File: config.mk
export PLATFORM = asap7
export DESIGN_NAME = alu_instr_sequencer
export DESIGN_NICKNAME = d
export VERILOG_FILES = /design/src/rtl/alu_instr_sequencer.sv
export SDC_FILE = /design/constraint.sdc
export NUM_CORES = 1
export LEC_CHECK = 0
export BUFFER_PORTS_ARGS = -buffer_cell BUFx2_ASAP7_75t_R
export CAP_MARGIN = 20
export CELL_PAD_IN_SITES_DETAIL_PLACEMENT = 1
export CELL_PAD_IN_SITES_GLOBAL_PLACEMENT = 1
export CORE_UTILIZATION = 47
export CORNER = BC
export DETAILED_ROUTE_END_ITERATION = 8
export MAX_ROUTING_LAYER = M5
export PLACE_DENSITY = 0.86
export SLEW_MARGIN = 10
export SYNTH_ARGS = -nofsm -noshare
export SYNTH_HDL_FRONTEND = slang
export SYNTH_SLANG_ARGS = --single-unit
File: constraint.sdc
# times in ps, capacitances in fF
create_clock -name clk -period 710 [get_ports clk]
set_input_delay 35.5 -clock clk [delete_from_list [all_inputs] [get_ports clk]]
set_output_delay 35.5 -clock clk [all_outputs]
set_load 2 [all_outputs]
File: src/rtl/alu_instr_sequencer.sv
// Multi-cycle fetch/execute control sequencer for the bus datapath.
// Fetches one instruction per start request and runs one register-register ALU op.
// All outputs are registered and decoded from the next state, so they track the
// state register with no input-to-output combinational paths.
module alu_instr_sequencer #(
    parameter int unsigned OPW         = 5,
    parameter int unsigned NREG        = 16,
    parameter int unsigned ALU_TIMEOUT = 64
) (
    input  logic            clk,
    input  logic            clr,
    input  logic            start,
    input  logic            mem_ready,
    input  logic            alu_done,
    input  logic [OPW-1:0]  ir_opcode,
    input  logic [3:0]      ir_ra,
    input  logic [3:0]      ir_rb,
    input  logic [3:0]      ir_rc,
    output logic            busy,
    output logic            done,
    output logic            illegal,
    output logic            pc_out,
    output logic            mar_in,
    output logic            inc_pc,
    output logic            pc_in,
    output logic            mem_read,
    output logic            mdr_in,
    output logic            mdr_out,
    output logic            ir_in,
    output logic            y_in,
    output logic            z_in,
    output logic            zlow_out,
    output logic            zhigh_out,
    output logic            lo_in,
    output logic            hi_in,
    output logic [NREG-1:0] reg_out,
    output logic [NREG-1:0] reg_in,
    output logic [OPW-1:0]  alu_op
);

    localparam logic [OPW-1:0] OpAdd  = OPW'(5'b00011);
    localparam logic [OPW-1:0] OpSub  = OPW'(5'b00100);
    localparam logic [OPW-1:0] OpAnd  = OPW'(5'b00101);
    localparam logic [OPW-1:0] OpOr   = OPW'(5'b00110);
    localparam logic [OPW-1:0] OpRor  = OPW'(5'b00111);
    localparam logic [OPW-1:0] OpRol  = OPW'(5'b01000);
    localparam logic [OPW-1:0] OpShr  = OPW'(5'b01001);
    localparam logic [OPW-1:0] OpShra = OPW'(5'b01010);
    localparam logic [OPW-1:0] OpShl  = OPW'(5'b01011);
    localparam logic [OPW-1:0] OpDiv  = OPW'(5'b01111);
    localparam logic [OPW-1:0] OpMul  = OPW'(5'b10000);
    localparam logic [OPW-1:0] OpNeg  = OPW'(5'b10001);
    localparam logic [OPW-1:0] OpNot  = OPW'(5'b10010);

    localparam int unsigned     CntW    = $clog2(ALU_TIMEOUT + 1);
    // Count value seen in the last EXEC cycle allowed before aborting.
    localparam logic [CntW-1:0] CntLast = CntW'(ALU_TIMEOUT - 1);

    typedef enum logic [3:0] {
        StIdle, StT0, StT1, StT2, StDecode, StT3, StExec,
        StWb, StWbLo, StWbHi, StDone, StErr
    } state_e;

    state_e          state_q, state_d;
    logic [CntW-1:0] cnt_q, cnt_d;

    logic op_legal, op_unary, op_multi;
    logic [NREG-1:0] sel_ra, sel_rb, sel_rc;

    logic busy_d, done_d, illegal_d;
    logic pc_out_d, mar_in_d, inc_pc_d, pc_in_d, mem_read_d, mdr_in_d, mdr_out_d, ir_in_d;
    logic y_in_d, z_in_d, zlow_out_d, zhigh_out_d, lo_in_d, hi_in_d;
    logic [NREG-1:0] reg_out_d, reg_in_d;
    logic [OPW-1:0]  alu_op_d;

    // Opcode classification and one-hot register selects from the IR fields.
    always_comb begin
        op_legal = 1'b0;
        op_unary = 1'b0;
        op_multi = 1'b0;
        case (ir_opcode)
            OpAdd, OpSub, OpAnd, OpOr, OpRor, OpRol, OpShr, OpShra, OpShl: op_legal = 1'b1;
            OpDiv, OpMul: begin
                op_legal = 1'b1;
                op_multi = 1'b1;
            end
            OpNeg, OpNot: begin
                op_legal = 1'b1;
                op_unary = 1'b1;
            end
            default: op_legal = 1'b0;
        endcase
        sel_ra = {{(NREG-1){1'b0}}, 1'b1} << ir_ra;
        sel_rb = {{(NREG-1){1'b0}}, 1'b1} << ir_rb;
        sel_rc = {{(NREG-1){1'b0}}, 1'b1} << ir_rc;
    end

    // Next-state and EXEC wait counter.
    always_comb begin
        state_d = state_q;
        unique case (state_q)
            StIdle:   if (start) state_d = StT0;
            StT0:     state_d = StT1;
            StT1:     if (mem_ready) state_d = StT2;
            StT2:     state_d = StDecode;
            StDecode: begin
                if (!op_legal)     state_d = StErr;
                else if (op_unary) state_d = StExec;
                else               state_d = StT3;
            end
            StT3:     state_d = StExec;
            StExec: begin
                if (!op_multi)             state_d = StWb;
                else if (alu_done)         state_d = StWbLo;
                else if (cnt_q >= CntLast) state_d = StErr;
                else                       state_d = StExec;
            end
            StWb:     state_d = StDone;
            StWbLo:   state_d = StWbHi;
            StWbHi:   state_d = StDone;
            StDone:   state_d = StIdle;
            StErr:    state_d = StIdle;
            default:  state_d = StIdle;
        endcase
        // Counter sits at zero outside EXEC, so it is clear on every EXEC entry.
        cnt_d = (state_q == StExec) ? cnt_q + 1'b1 : '0;
    end

    // Output decode from the next state; registered below.
    always_comb begin
        busy_d      = (state_d != StIdle);
        done_d      = (state_d == StDone);
        illegal_d   = (state_d == StErr);
        pc_out_d    = (state_d == StT0);
        mar_in_d    = (state_d == StT0);
        inc_pc_d    = (state_d == StT0);
        z_in_d      = (state_d == StT0) || (state_d == StExec);
        zlow_out_d  = (state_d == StT1) || (state_d == StWb) || (state_d == StWbLo);
        // PC reload only on the first T1 cycle, not while waiting on memory.
        pc_in_d     = (state_d == StT1) && (state_q == StT0);
        mem_read_d  = (state_d == StT1);
        mdr_in_d    = (state_d == StT1);
        mdr_out_d   = (state_d == StT2);
        ir_in_d     = (state_d == StT2);
        y_in_d      = (state_d == StT3);
        lo_in_d     = (state_d == StWbLo);
        zhigh_out_d = (state_d == StWbHi);
        hi_in_d     = (state_d == StWbHi);
        reg_out_d   = '0;
        reg_in_d    = '0;
        alu_op_d    = '0;
        if (state_d == StT3) begin
            reg_out_d = sel_rb;
        end
        if (state_d == StExec) begin
            reg_out_d = op_unary ? sel_rb : sel_rc;
            alu_op_d  = ir_opcode;
        end
        if (state_d == StWb) begin
            reg_in_d = sel_ra;
        end
    end

    // State, counter and registered outputs; clr drops everything at once.
    always_ff @(posedge clk or posedge clr) begin
        if (clr) begin
            state_q   <= StIdle;
            cnt_q     <= '0;
            busy      <= 1'b0;
            done      <= 1'b0;
            illegal   <= 1'b0;
            pc_out    <= 1'b0;
            mar_in    <= 1'b0;
            inc_pc    <= 1'b0;
            pc_in     <= 1'b0;
            mem_read  <= 1'b0;
            mdr_in    <= 1'b0;
            mdr_out   <= 1'b0;
            ir_in     <= 1'b0;
            y_in      <= 1'b0;
            z_in      <= 1'b0;
            zlow_out  <= 1'b0;
            zhigh_out <= 1'b0;
            lo_in     <= 1'b0;
            hi_in     <= 1'b0;
            reg_out   <= '0;
            reg_in    <= '0;
            alu_op    <= '0;
        end else begin
            state_q   <= state_d;
            cnt_q     <= cnt_d;
            busy      <= busy_d;
            done      <= done_d;
            illegal   <= illegal_d;
            pc_out    <= pc_out_d;
            mar_in    <= mar_in_d;
            inc_pc    <= inc_pc_d;
            pc_in     <= pc_in_d;
            mem_read  <= mem_read_d;
            mdr_in    <= mdr_in_d;
            mdr_out   <= mdr_out_d;
            ir_in     <= ir_in_d;
            y_in      <= y_in_d;
            z_in      <= z_in_d;
            zlow_out  <= zlow_out_d;
            zhigh_out <= zhigh_out_d;
            lo_in     <= lo_in_d;
            hi_in     <= hi_in_d;
            reg_out   <= reg_out_d;
            reg_in    <= reg_in_d;
            alu_op    <= alu_op_d;
        end
    end

endmodule

==> results.json, run 1 <==
{
  "syn_avg_cell_area_sq_um": 0.138,
  "holdCritStartpoint": "ir_ra[0]",
  "synth-async-reset-ratio": 1.00,
  "netlist_top_cells_count": "INVx1 (65), DFFASRHQNx1 (60), AND3x1 (31), AND2x2 (30), AO21x1 (21)",
  "antenna_cells": 0,
  "min_period_ps": 314,
  "hold_viol": 0,
  "wirelength_per_cell_microns": 1.78,
  "timing_worst_setup_path_type": "reg -> reg",
  "maxSlewViolCount": 0,
  "postCtsSetupRepairBufs": 0,
  "cts.htree.levels": 3,
  "postRouteWirelength_microns": 959,
  "leakagePower_uw": 0.0264,
  "clockBufferDepth": 2,
  "grt_pass1_wl_mm": 1.58,
  "layout-area-overhead-vs-synth_pct": 22.3,
  "via_count": 3473,
  "core_area_sq_um": 96.1,
  "outcome": "finished, final reports clean",
  "synth_cell_type_count": 38,
  "tritoncts": "done",
  "rsz0062_at_grt": "no",
  "worstSetupEndpointType": "flop",
  "syn_inst": 334,
  "layout-drive-gt1-share": 0.318,
  "reg2reg_from": "state_q[2]",
  "start_kind": "flop",
  "clock_sink_count": 60,
  "power_density_nw_per_um2": 6170,
  "ys_dominant_reg_cell": "DFFASRHQNx1",
  "cp.arrival_ps": 355,
  "synth_top_cell_by_area": "DFFASRHQNx1",
  "final.period_utilization": 0.443,
  "setup-violations-final": 0,
  "synth_largest_type_area_fraction": 0.492,
  "drt-vias-per-instance": 6.46,
  "register_bit_total_from_synthesis": 60,
  "grt_max_degree": 61,
  "grt_overflow": 0,
  "finalInstanceArea_sq_um": 56.5,
  "max_cap_viol_count": 0,
  "synthTopCellsByArea": "DFFASRHQNx1 (49%), INVx1 (6.2%), AND3x1 (5.9%), AND2x2 (5.7%), AO32x1 (4.3%)",
  "fmax_mhz": 3180,
  "fin_worst_skew_ps": 3.97,
  "synth_warnings": 1,
  "die-height_microns": 11.9,
  "drtAntennaViolNets": 0,
  "cell_at_the_root_of_the_clock_tree": "BUFx2",
  "clk-insertion-delay-late_ps": 45,
  "timing.critical_path.from": "state_q[2]",
  "finalHoldWorstSlack_ps": 5.04,
  "yosys.cell_count.top_type": "INVx1",
  "critical_path_peak_fanout": 22,
  "worstPathRequired_ps": 751,
  "m4WireLength_microns": 78,
  "core.rowCount": 36,
  "clkTransAtPathRegs_ps": 28,
  "detailedRoute.firstPassIterationCount": 4,
  "final_cell_count_no_fill": 538,
  "global_route.usage.total": 0.112,
  "synth-seq-area-share": 0.492,
  "finalPower_uw": 349,
  "starting_density_of_the_core": 0.481,
  "min_path_type": "in -> reg",
  "max_slew.worst_pin.slew_ps": 193,
  "fin_nets": 483,
  "die_area_sq_um": 142,
  "cts_resized": 0,
  "first_global_vias": 3427,
  "drtIter0Drc": 128,
  "power.ir.vdd_worst_mv": 2.26,
  "hold_buf_count_cts": 1,
  "place_area_sq_um": 54.7,
  "die_width_microns": 11.9,
  "wirelength_m2_microns": 316,
  "gpl.final_weighted_congestion": 0.608,
  "relSlewSlack": 0.396,
  "mappedNetlistArea_sq_um": 46.2,
  "dr_wl_m3_microns": 516,
  "setup-tns-final_ps": 0,
  "port-buffer-count": 75,
  "placedCellCount": 520,
  "cts_made_buffers": 9,
  "post-route-drc-count": 0,
  "detailedPlacementHpwl_microns": 727,
  "regToRegSetupSlack_ps": 396,
  "io_pins": 76
}
## worst max-delay path, stage by stage, from the launching register on
cell	delay, ps
DFFASRHQNx1	73
INVx1	21
AND4x1	48
AND3x1	49
NOR3x2	26
AND3x1	47
AO32x1	41
## state kept, by name, indices dropped and copies added, names as in the netlist, 4 cells and up
signal	cells
state_q	4
cnt_q	7
alu_op	5
reg_in	16
reg_out	16
## routing by layer
layer,global-route usage,vias to the layer above,part of all wire
M1,-,1319,-
M2,0.178,1893,0.33
M3,0.186,210,0.54
M4,0.0257,51,0.081
M5,0.0311,0,0.050
M6,-,0,0
M7,-,-,0
## power breakdown
group | switching [uW] | internal (uW)
sequential | 14.3 | 102
combinational | 85.6 | 61.2
clock | 53.5 | 32.6
## worst paths after layout
| path | endpoint | depth (start not counted) |
|---|---|---|
| setup / recovery | reg_out[5] | 6 |
| hold / removal | reg_in[7] | 2 |
| setup reg to reg | reg_out[5] | 6 |
| hold reg to reg | cnt_q[4] | 2 |
| max in group asynchronous | cnt_q[0] | 2 |
| min in group asynchronous | y_in | 2 |
## placed cells by master (no fill, tap or decap), types with 2 or more instances in the layout
master	Yosys	routed
INVx4	1	2
TIEHIx1	1	60
INVx1	65	64
BUFx2	15	86
NAND2x1	8	8
INVx2	3	4
DFFASRHQNx1	60	60
OR4x1	3	3
NOR3x2	2	2
INVx5	0	2
INVx3	0	2
AO32x1	17	17
AND5x1	6	6
OA21x2	4	4
OR5x1	2	2
AO21x1	21	21
AND2x2	30	30
NOR2x1	11	11
OR3x1	6	6
OA211x2	3	3
AND3x1	31	31
OAI21x1	3	3
NAND3x1	2	2
OR2x2	3	3
AND4x1	19	19
## logic make-up (layout without fill, tap and decap cells)
group | count (synthesis) | count (layout) | share of synthesized area
AOI/OAI and AO/OA | 54 | 54 | 0.125
xor gates and xnor gates | 3 | 3 | 0.0107
buffers and inverters | 89 | 162 | 0.103
other | 1 | 60 | 0.000946
and+or+nand+nor | 127 | 127 | 0.268
DFF | 60 | 60 | 0.492
## through the flow
| step | worst slack, ps | util |
|---|---|---|
| 2_1_floorplan | 465 | - |
| 3_3_place_gp | 409 | 0.570 |
| 3_5_place_dp | 404 | 0.570 |
| 4_1_cts | 398 | 0.588 |
| 5_1_grt | 384 | 0.588 |
| 6_report | 396 | 0.588 |
## final cells by class
cell class	instances	area [sq um]
clock buffer	10	0.889
multi-input combinational	184	18.7
clock inverter	6	0.758
sequential	60	22.7
timing repair buffer	77	5.61
tie	60	2.62
fill	773	39.5
tap	72	2.10
inverter	69	3.12
No activity file was read; power rests on OpenSTA's default activity.
==> run 2, diff against run 1 <==
--- a/config.mk
+++ b/config.mk
@@ -5,15 +5,16 @@
 export SDC_FILE = /design/constraint.sdc
 export NUM_CORES = 1
 export LEC_CHECK = 0
+export ABC_AREA = 1
 export BUFFER_PORTS_ARGS = -buffer_cell BUFx2_ASAP7_75t_R
 export CAP_MARGIN = 20
 export CELL_PAD_IN_SITES_DETAIL_PLACEMENT = 1
 export CELL_PAD_IN_SITES_GLOBAL_PLACEMENT = 1
-export CORE_UTILIZATION = 47
+export CORE_UTILIZATION = 41
 export CORNER = BC
 export DETAILED_ROUTE_END_ITERATION = 8
 export MAX_ROUTING_LAYER = M5
-export PLACE_DENSITY = 0.86
+export PLACE_DENSITY = 0.77
 export SLEW_MARGIN = 10
 export SYNTH_ARGS = -nofsm -noshare
 export SYNTH_HDL_FRONTEND = slang
==> constraint.sdc (replaced) <==
# times in ps, capacitances in fF
create_clock -name clk -period 270 [get_ports clk]
set_input_delay 13.5 -clock clk [delete_from_list [all_inputs] [get_ports clk]]
set_output_delay 13.5 -clock clk [all_outputs]
set_load 2 [all_outputs]
==> run 2 against run 1 <==
  * Synthesized area increased by 27%
  * Core utilization fell by 8.4 points
  * Global-route usage decreased by 1.5 points
  * First-iteration DRC count decreased by 40%
  * Clock skew down 1.4 ps
  * Cell count is 23% higher
  * Clock power rose to 3.3 times the previous value
  * Hold slack got worse by 2.5 ps
==> results.json, run 2 <==
{
  "syn_avg_cell_area_sq_um": 0.139,
  "holdCritStartpoint": "ir_opcode[4]",
  "maxSlewViolCount": 0,
  "tritoncts": "done",
  "setup-violations-final": 0,
  "place_ws_ps": 23.3,
  "power.ir.vdd_worst_mv": 4.88,
  "cts_resized": 0,
  "regs_by_ff_count": "reg_in (16), reg_out (16), cnt_q (7)",
  "critical_path_peak_fanout": 11,
  "register_bit_total_from_synthesis": 60,
  "gpl.final_weighted_congestion": 0.569,
  "cell_at_the_root_of_the_clock_tree": "BUFx4",
  "cpMostUsedCell": "NAND2x2",
  "die_width_microns": 14.0,
  "mostFrequentLayoutCell": "BUFx2",
  "fill_cells": 986,
  "reg2reg_from": "state_q[1]",
  "core_area_sq_um": 142,
  "relSlewSlack": 0.404,
  "wirelength_m2_microns": 452,
  "synth-async-reset-ratio": 1.00,
  "worst_r2r_endpoint": "reg_out[8]",
  "synth_largest_type_area_fraction": 0.387,
  "postCtsSetupRepairBufs": 0,
  "syn_inst": 421,
  "dr_wl_m3_microns": 529,
  "core.rowCount": 44,
  "cts.htree.levels": 3,
  "clock_sink_count": 60,
  "cp.arrival_ps": 287,
  "cp_cell_sequence": "INVx2 > NAND2x2 > INVx2 > NAND2x2 > INVx3 > OAI21x1 > NAND2x2 > BUFx6f > NAND3x1 > NAND2x2",
  "clockBufferDepth": 2,
  "start_kind": "flop",
  "io_pins": 76,
  "drtAntennaViolNets": 0,
  "setup-tns-final_ps": 0,
  "synth_warnings": 1,
  "grt_overflow": 0,
  "grt_pass1_wl_mm": 1.86,
  "worstPathRequired_ps": 304,
  "antenna_cells": 0,
  "hold_depth": 3,
  "timing.critical_path.buf_inv": 4,
  "hold_path_end": "alu_op[4]",
  "m4WireLength_microns": 85,
  "fmax_mhz": 3950,
  "wirelength_per_cell_microns": 1.67,
  "die_area_sq_um": 195,
  "via_count": 3919,
  "grt_max_degree": 61,
  "fin_nets": 593,
  "mappedNetlistArea_sq_um": 58.7,
  "length_in_cells_of_the_worst_reg_to_reg_path": 10,
  "post-route-drc-count": 0,
  "synth_top_cell_by_area": "DFFASRHQNx1",
  "port-buffer-count": 75,
  "drt-vias-per-instance": 5.90,
  "regToRegSetupSlack_ps": 17,
  "yosys.cell_count.top_type": "INVx1",
  "outcome": "finished, final reports clean",
  "ys_dominant_reg_cell": "DFFASRHQNx1",
  "timing.critical_path.slowest_stage_cell": "DFFASRHQNx1",
  "regArea_sq_um": 22.7,
  "layout-area-overhead-vs-synth_pct": 21.7,
  "detailedPlacementHpwl_microns": 868,
  "critPathMaxStageDelay_ps": 59,
  "finalPower_uw": 1450,
  "postRouteWirelength_mm": 1.11,
  "worstSetupEndpointType": "flop",
  "min_period_ps": 253,
  "detailedRoute.firstPassIterationCount": 2,
  "timing_worst_setup_path_type": "reg -> reg",
  "min_path_type": "in -> reg",
  "cts_made_buffers": 9,
  "global_route.usage.total": 0.0971,
  "starting_density_of_the_core": 0.414,
  "rsz0062_at_grt": "no",
  "fin_worst_skew_ps": 2.61,
  "worst_path_dominant_cell_family": "simple AND/OR/NAND/NOR gates",
  "synth-seq-area-share": 0.387,
  "leakagePower_uw": 0.0354,
  "max_slew.worst_pin.slew_ps": 191,
  "clk-insertion-delay-late_ps": 46,
  "synth_cell_type_count": 34,
  "multiInputGateArea_sq_um": 29.7,
  "power_density_nw_per_um2": 20300,
  "clkTransAtPathRegs_ps": 15,
  "layout-drive-gt1-share": 0.342,
  "first_global_vias": 3991,
  "drtIter0Drc": 77,
  "die-height_microns": 14.0,
  "most_frequent_cells_in_the_layout": "BUFx2 (99), INVx1 (78), DFFASRHQNx1 (60), TIEHIx1 (60), NOR2x1 (37)",
  "netlist_top_cells_count": "INVx1 (79), DFFASRHQNx1 (60), NOR2x1 (37), AND4x1 (32), NAND3x1 (26)",
  "synthTopCellsByArea": "DFFASRHQNx1 (39%), NAND3x1 (7.1%), NAND3x2 (6.0%), INVx1 (5.9%), AND4x1 (5.6%)",
  "max_cap_viol_count": 0,
  "post-route-worst-setup-slack_ps": 16.6,
  "hold_viol": 0,
  "final.period_utilization": 0.938
}
## run 2: changes by cell type in the layout (fill, tap and decap cells not counted), sizes merged, moves of 13 or more
cell	delta
NAND2	+37
NOR2	+35
INV	+17
AND2	-14
AND3	-21
AO32	-17
AND4	+13
BUF	+30
NAND3	+36
## run 2: through the flow
step / hold WS, ps / instances / cell area, sq um / util
2_1_floorplan: 12.8 / 480 / 61.3 / -
3_3_place_gp: 31.6 / 626 / 68.0 / 0.480
3_5_place_dp: 32.4 / 626 / 68.0 / 0.480
4_1_cts: 0.985 / 664 / 71.5 / 0.504
5_1_grt: 1.16 / 664 / 71.5 / 0.504
6_report: 2.51 / 664 / 71.5 / 0.504
## run 2: cell families after synthesis
logic type | synth area share
DFF | 0.387
other | 0.000745
AOI/OAI and AO/OA | 0.0747
and+or+nand+nor | 0.422
xor gates and xnor gates | 0.00819
buffers and inverters | 0.107
## run 2: report_power, final
part | leakage (uW) | internal [uW] | total, uW | switching [uW]
clock network | 0.00151 | 159 | 287 | 128
logic | 0.0278 | 235 | 847 | 612
registers | 0.00609 | 281 | 318 | 36.4
## run 2: worst max-delay path by stage
stage | startpoint | endpoint | slack, ps | cells after the start
after floorplan | state_q[1] | reg_out[1] | 35 | 10
after CTS | state_q[3] | reg_in[12] | 21 | 11
after detailed placement | state_q[2] | reg_out[9] | 23 | 11
after global placement | state_q[1] | reg_out[6] | 27 | 10
after global routing | state_q[3] | reg_in[4] | 10 | 11
final | state_q[1] | reg_out[8] | 17 | 10
## run 2: worst min-delay path: stages
cell	delay, ps
BUFx2	10
BUFx2	21
AND3x1	16
## run 2: timing repair
action	in CTS	in global routing
hold buffers	22	0
endpoints found under the setup margin	0	0
endpoints found under the hold margin	24	0
## run 2: area by class of cell
type,count,area share
repair buffers,103,0.110
inverters,89,0.0573
clock buffers,14,0.0239
multi-input cells,248,0.415
well taps,88,0.0359
flip-flops and latches,60,0.318
tie cells,60,0.0367
clock inverters,2,0.00245
## run 2: layer usage
metal  share of wire  track usage  vias up
M7                 0            -        -
M3              0.48        0.145      151
M4             0.077       0.0280       38
M2              0.41        0.164     2172
M1                 -            -     1558
M6                 0            -        0
M5             0.035       0.0282        0
==> run 3, diff against run 2 <==
--- a/config.mk
+++ b/config.mk
@@ -15,6 +15,7 @@
 export DETAILED_ROUTE_END_ITERATION = 8
 export MAX_ROUTING_LAYER = M5
 export PLACE_DENSITY = 0.77
+export SETUP_SLACK_MARGIN = 30.0
 export SLEW_MARGIN = 10
 export SYNTH_ARGS = -nofsm -noshare
 export SYNTH_HDL_FRONTEND = slang
==> run 3 against run 2 <==
  * Flip-flop and latch count unchanged
  * Count of clock-buffer cells in the layout did not move
  * Cell count increased by 2.1%
  * Largest power group unchanged
==> results.json, run 3 (synthesized netlist as in run 2, its figures left out) <==
{
  "fmax_mhz": 4210,
  "regs_by_ff_count": "reg_in (16), reg_out (16), cnt_q (7)",
  "power_density_nw_per_um2": 20900,
  "cp.arrival_ps": 279,
  "wirelength_m2_microns": 455,
  "post-route-drc-count": 0,
  "hold_viol": 0,
  "layout-drive-gt1-share": 0.363,
  "clock_sink_count": 60,
  "worst_r2r_endpoint": "reg_in[7]",
  "endpoint": "reg_in[7]",
  "max_slew.worst_pin.slew_ps": 190,
  "timing_worst_setup_path_type": "reg -> reg",
  "cell_at_the_root_of_the_clock_tree": "BUFx4",
  "post-route-worst-setup-slack_ps": 32.4,
  "sequentialPowerShare": 0.198,
  "regArea_sq_um": 22.7,
  "antenna_cells": 0,
  "final_design_utilization": 0.517,
  "min_period_ps": 238,
  "drtIter0Drc": 81,
  "rsz0062_at_grt": "yes",
  "relSlewSlack": 0.405,
  "gpl.final_weighted_congestion": 0.569,
  "detailedPlacementHpwl_microns": 868,
  "detailedRoute.firstPassIterationCount": 2,
  "grt_overflow": 0,
  "die_area_sq_um": 195,
  "starting_density_of_the_core": 0.414,
  "die-height_microns": 14.0,
  "p_int_uw": 737,
  "length_in_cells_of_the_worst_reg_to_reg_path": 11,
  "global_route.usage.total": 0.0977,
  "power.clock.fraction": 0.187,
  "switching_share": 0.520,
  "cts.htree.levels": 3,
  "setup-tns-final_ps": 0,
  "multiInputGateArea_sq_um": 29.8,
  "final.period_utilization": 0.880,
  "clkTransAtPathRegs_ps": 15,
  "place_ws_ps": 23.3,
  "first_global_vias": 4011,
  "worstPathRequired_ps": 311,
  "layout-area-overhead-vs-synth_pct": 24.9,
  "clockBufferDepth": 2,
  "most_frequent_cells_in_the_layout": "BUFx2 (99), INVx1 (78), DFFASRHQNx1 (60), TIEHIx1 (60), NOR2x1 (37)",
  "netSwitchingPower_uw": 798,
  "cts_made_buffers": 9,
  "power.ir.vdd_worst_mv": 5.32,
  "power.share.combinational": 0.615,
  "wirelength_per_cell_microns": 1.70,
  "port-buffer-count": 75,
  "maxSlewViolCount": 0,
  "timing.critical_path.from": "state_q[2]",
  "tritoncts": "done",
  "setup-violations-final": 0,
  "die_width_microns": 14.0,
  "critical_path_peak_fanout": 4,
  "core.rowCount": 44,
  "min_path_type": "in -> reg",
  "clk-insertion-delay-late_ps": 47,
  "mostFrequentLayoutCell": "BUFx2",
  "max_cap_viol_count": 0,
  "finalPower_uw": 1540,
  "fin_worst_skew_ps": 2.72,
  "fill_cells": 991,
  "worstSetupEndpointType": "flop",
  "postRouteWirelength_mm": 1.15,
  "io_pins": 76,
  "regToRegSetupSlack_ps": 32,
  "final_cell_count_no_fill": 678,
  "m4WireLength_microns": 89,
  "maxUsedRoutingLayer": "M5",
  "grt_max_degree": 61,
  "placedCellCount": 626,
  "start_kind": "flop",
  "via_count": 3986,
  "reg2reg_from": "state_q[2]",
  "core_area_sq_um": 142,
  "leakagePower_uw": 0.0381,
  "dr_wl_m3_microns": 569,
  "grt_pass1_wl_mm": 1.87,
  "drtAntennaViolNets": 0,
  "outcome": "finished, final reports clean",
  "fin_nets": 607,
  "drt-vias-per-instance": 5.88
}
[run 3: worst min-delay path by stage]
stage / startpoint / cells after the start / end
after detailed placement: ir_opcode[0] / 2 / alu_op[0]
after CTS: ir_opcode[4] / 3 / alu_op[4]
after global placement: ir_opcode[0] / 2 / alu_op[0]
final: ir_opcode[4] / 3 / alu_op[4]
after floorplan: ir_opcode[0] / 1 / alu_op[0]
after global routing: ir_opcode[4] / 3 / alu_op[4]
[run 3: cell type report]
class	instances	area share
multi-input cells	248	0.407
well taps	88	0.0350
clock inverters	2	0.00238
tie cells	60	0.0358
flip-flops and latches	60	0.310
clock buffers	14	0.0233
inverters	89	0.0558
repair buffers	117	0.131
[run 3: stage by stage]
stage | hold slack [ps] | instance area [sq um]
after floorplan | 12.8 | 61.3
after global placement | 31.6 | 68.0
after detailed placement | 32.4 | 68.0
after CTS | 0.970 | 72.2
after global routing | 1.20 | 73.4
final | 2.53 | 73.4
[run 3: what timing repair did]
| item | CTS | global route |
|---|---|---|
| hold endpoints to repair | 24 | 0 |
| endpoints found under the setup margin | 24 | 25 |
| setup buffers | 5 | 9 |
| gates resized for setup | 2 | 3 |
| hold buffers | 22 | 0 |
| pin swaps | 1 | 5 |
[run 3: critical path: stages, from the launching register on]
cell,delay [ps]
DFFASRHQNx1,57
BUFx6f,20
NOR2x2,11
NAND2x1,16
OAI21x1,14
NOR2x1,12
OAI21x1,13
NOR2x2,17
NOR2x2,16
NAND3x2,24
BUFx6f,18
NOR2x1,7
[run 3: routing by layer]
metal / up-vias / track usage
M7: - / -
M3: 164 / 0.148
M6: 0 / -
M4: 36 / 0.0280
M1: 1586 / -
M5: 0 / 0.0282
M2: 2200 / 0.164
[run 3: power by group through the flow]
stage	combinational (uW)	sequential (uW)	clock, uW
2_1_floorplan	762	320	0
3_3_place_gp	836	323	0
3_5_place_dp	845	324	0
4_1_cts	912	304	289
5_1_grt	983	305	300
6_report	945	304	287
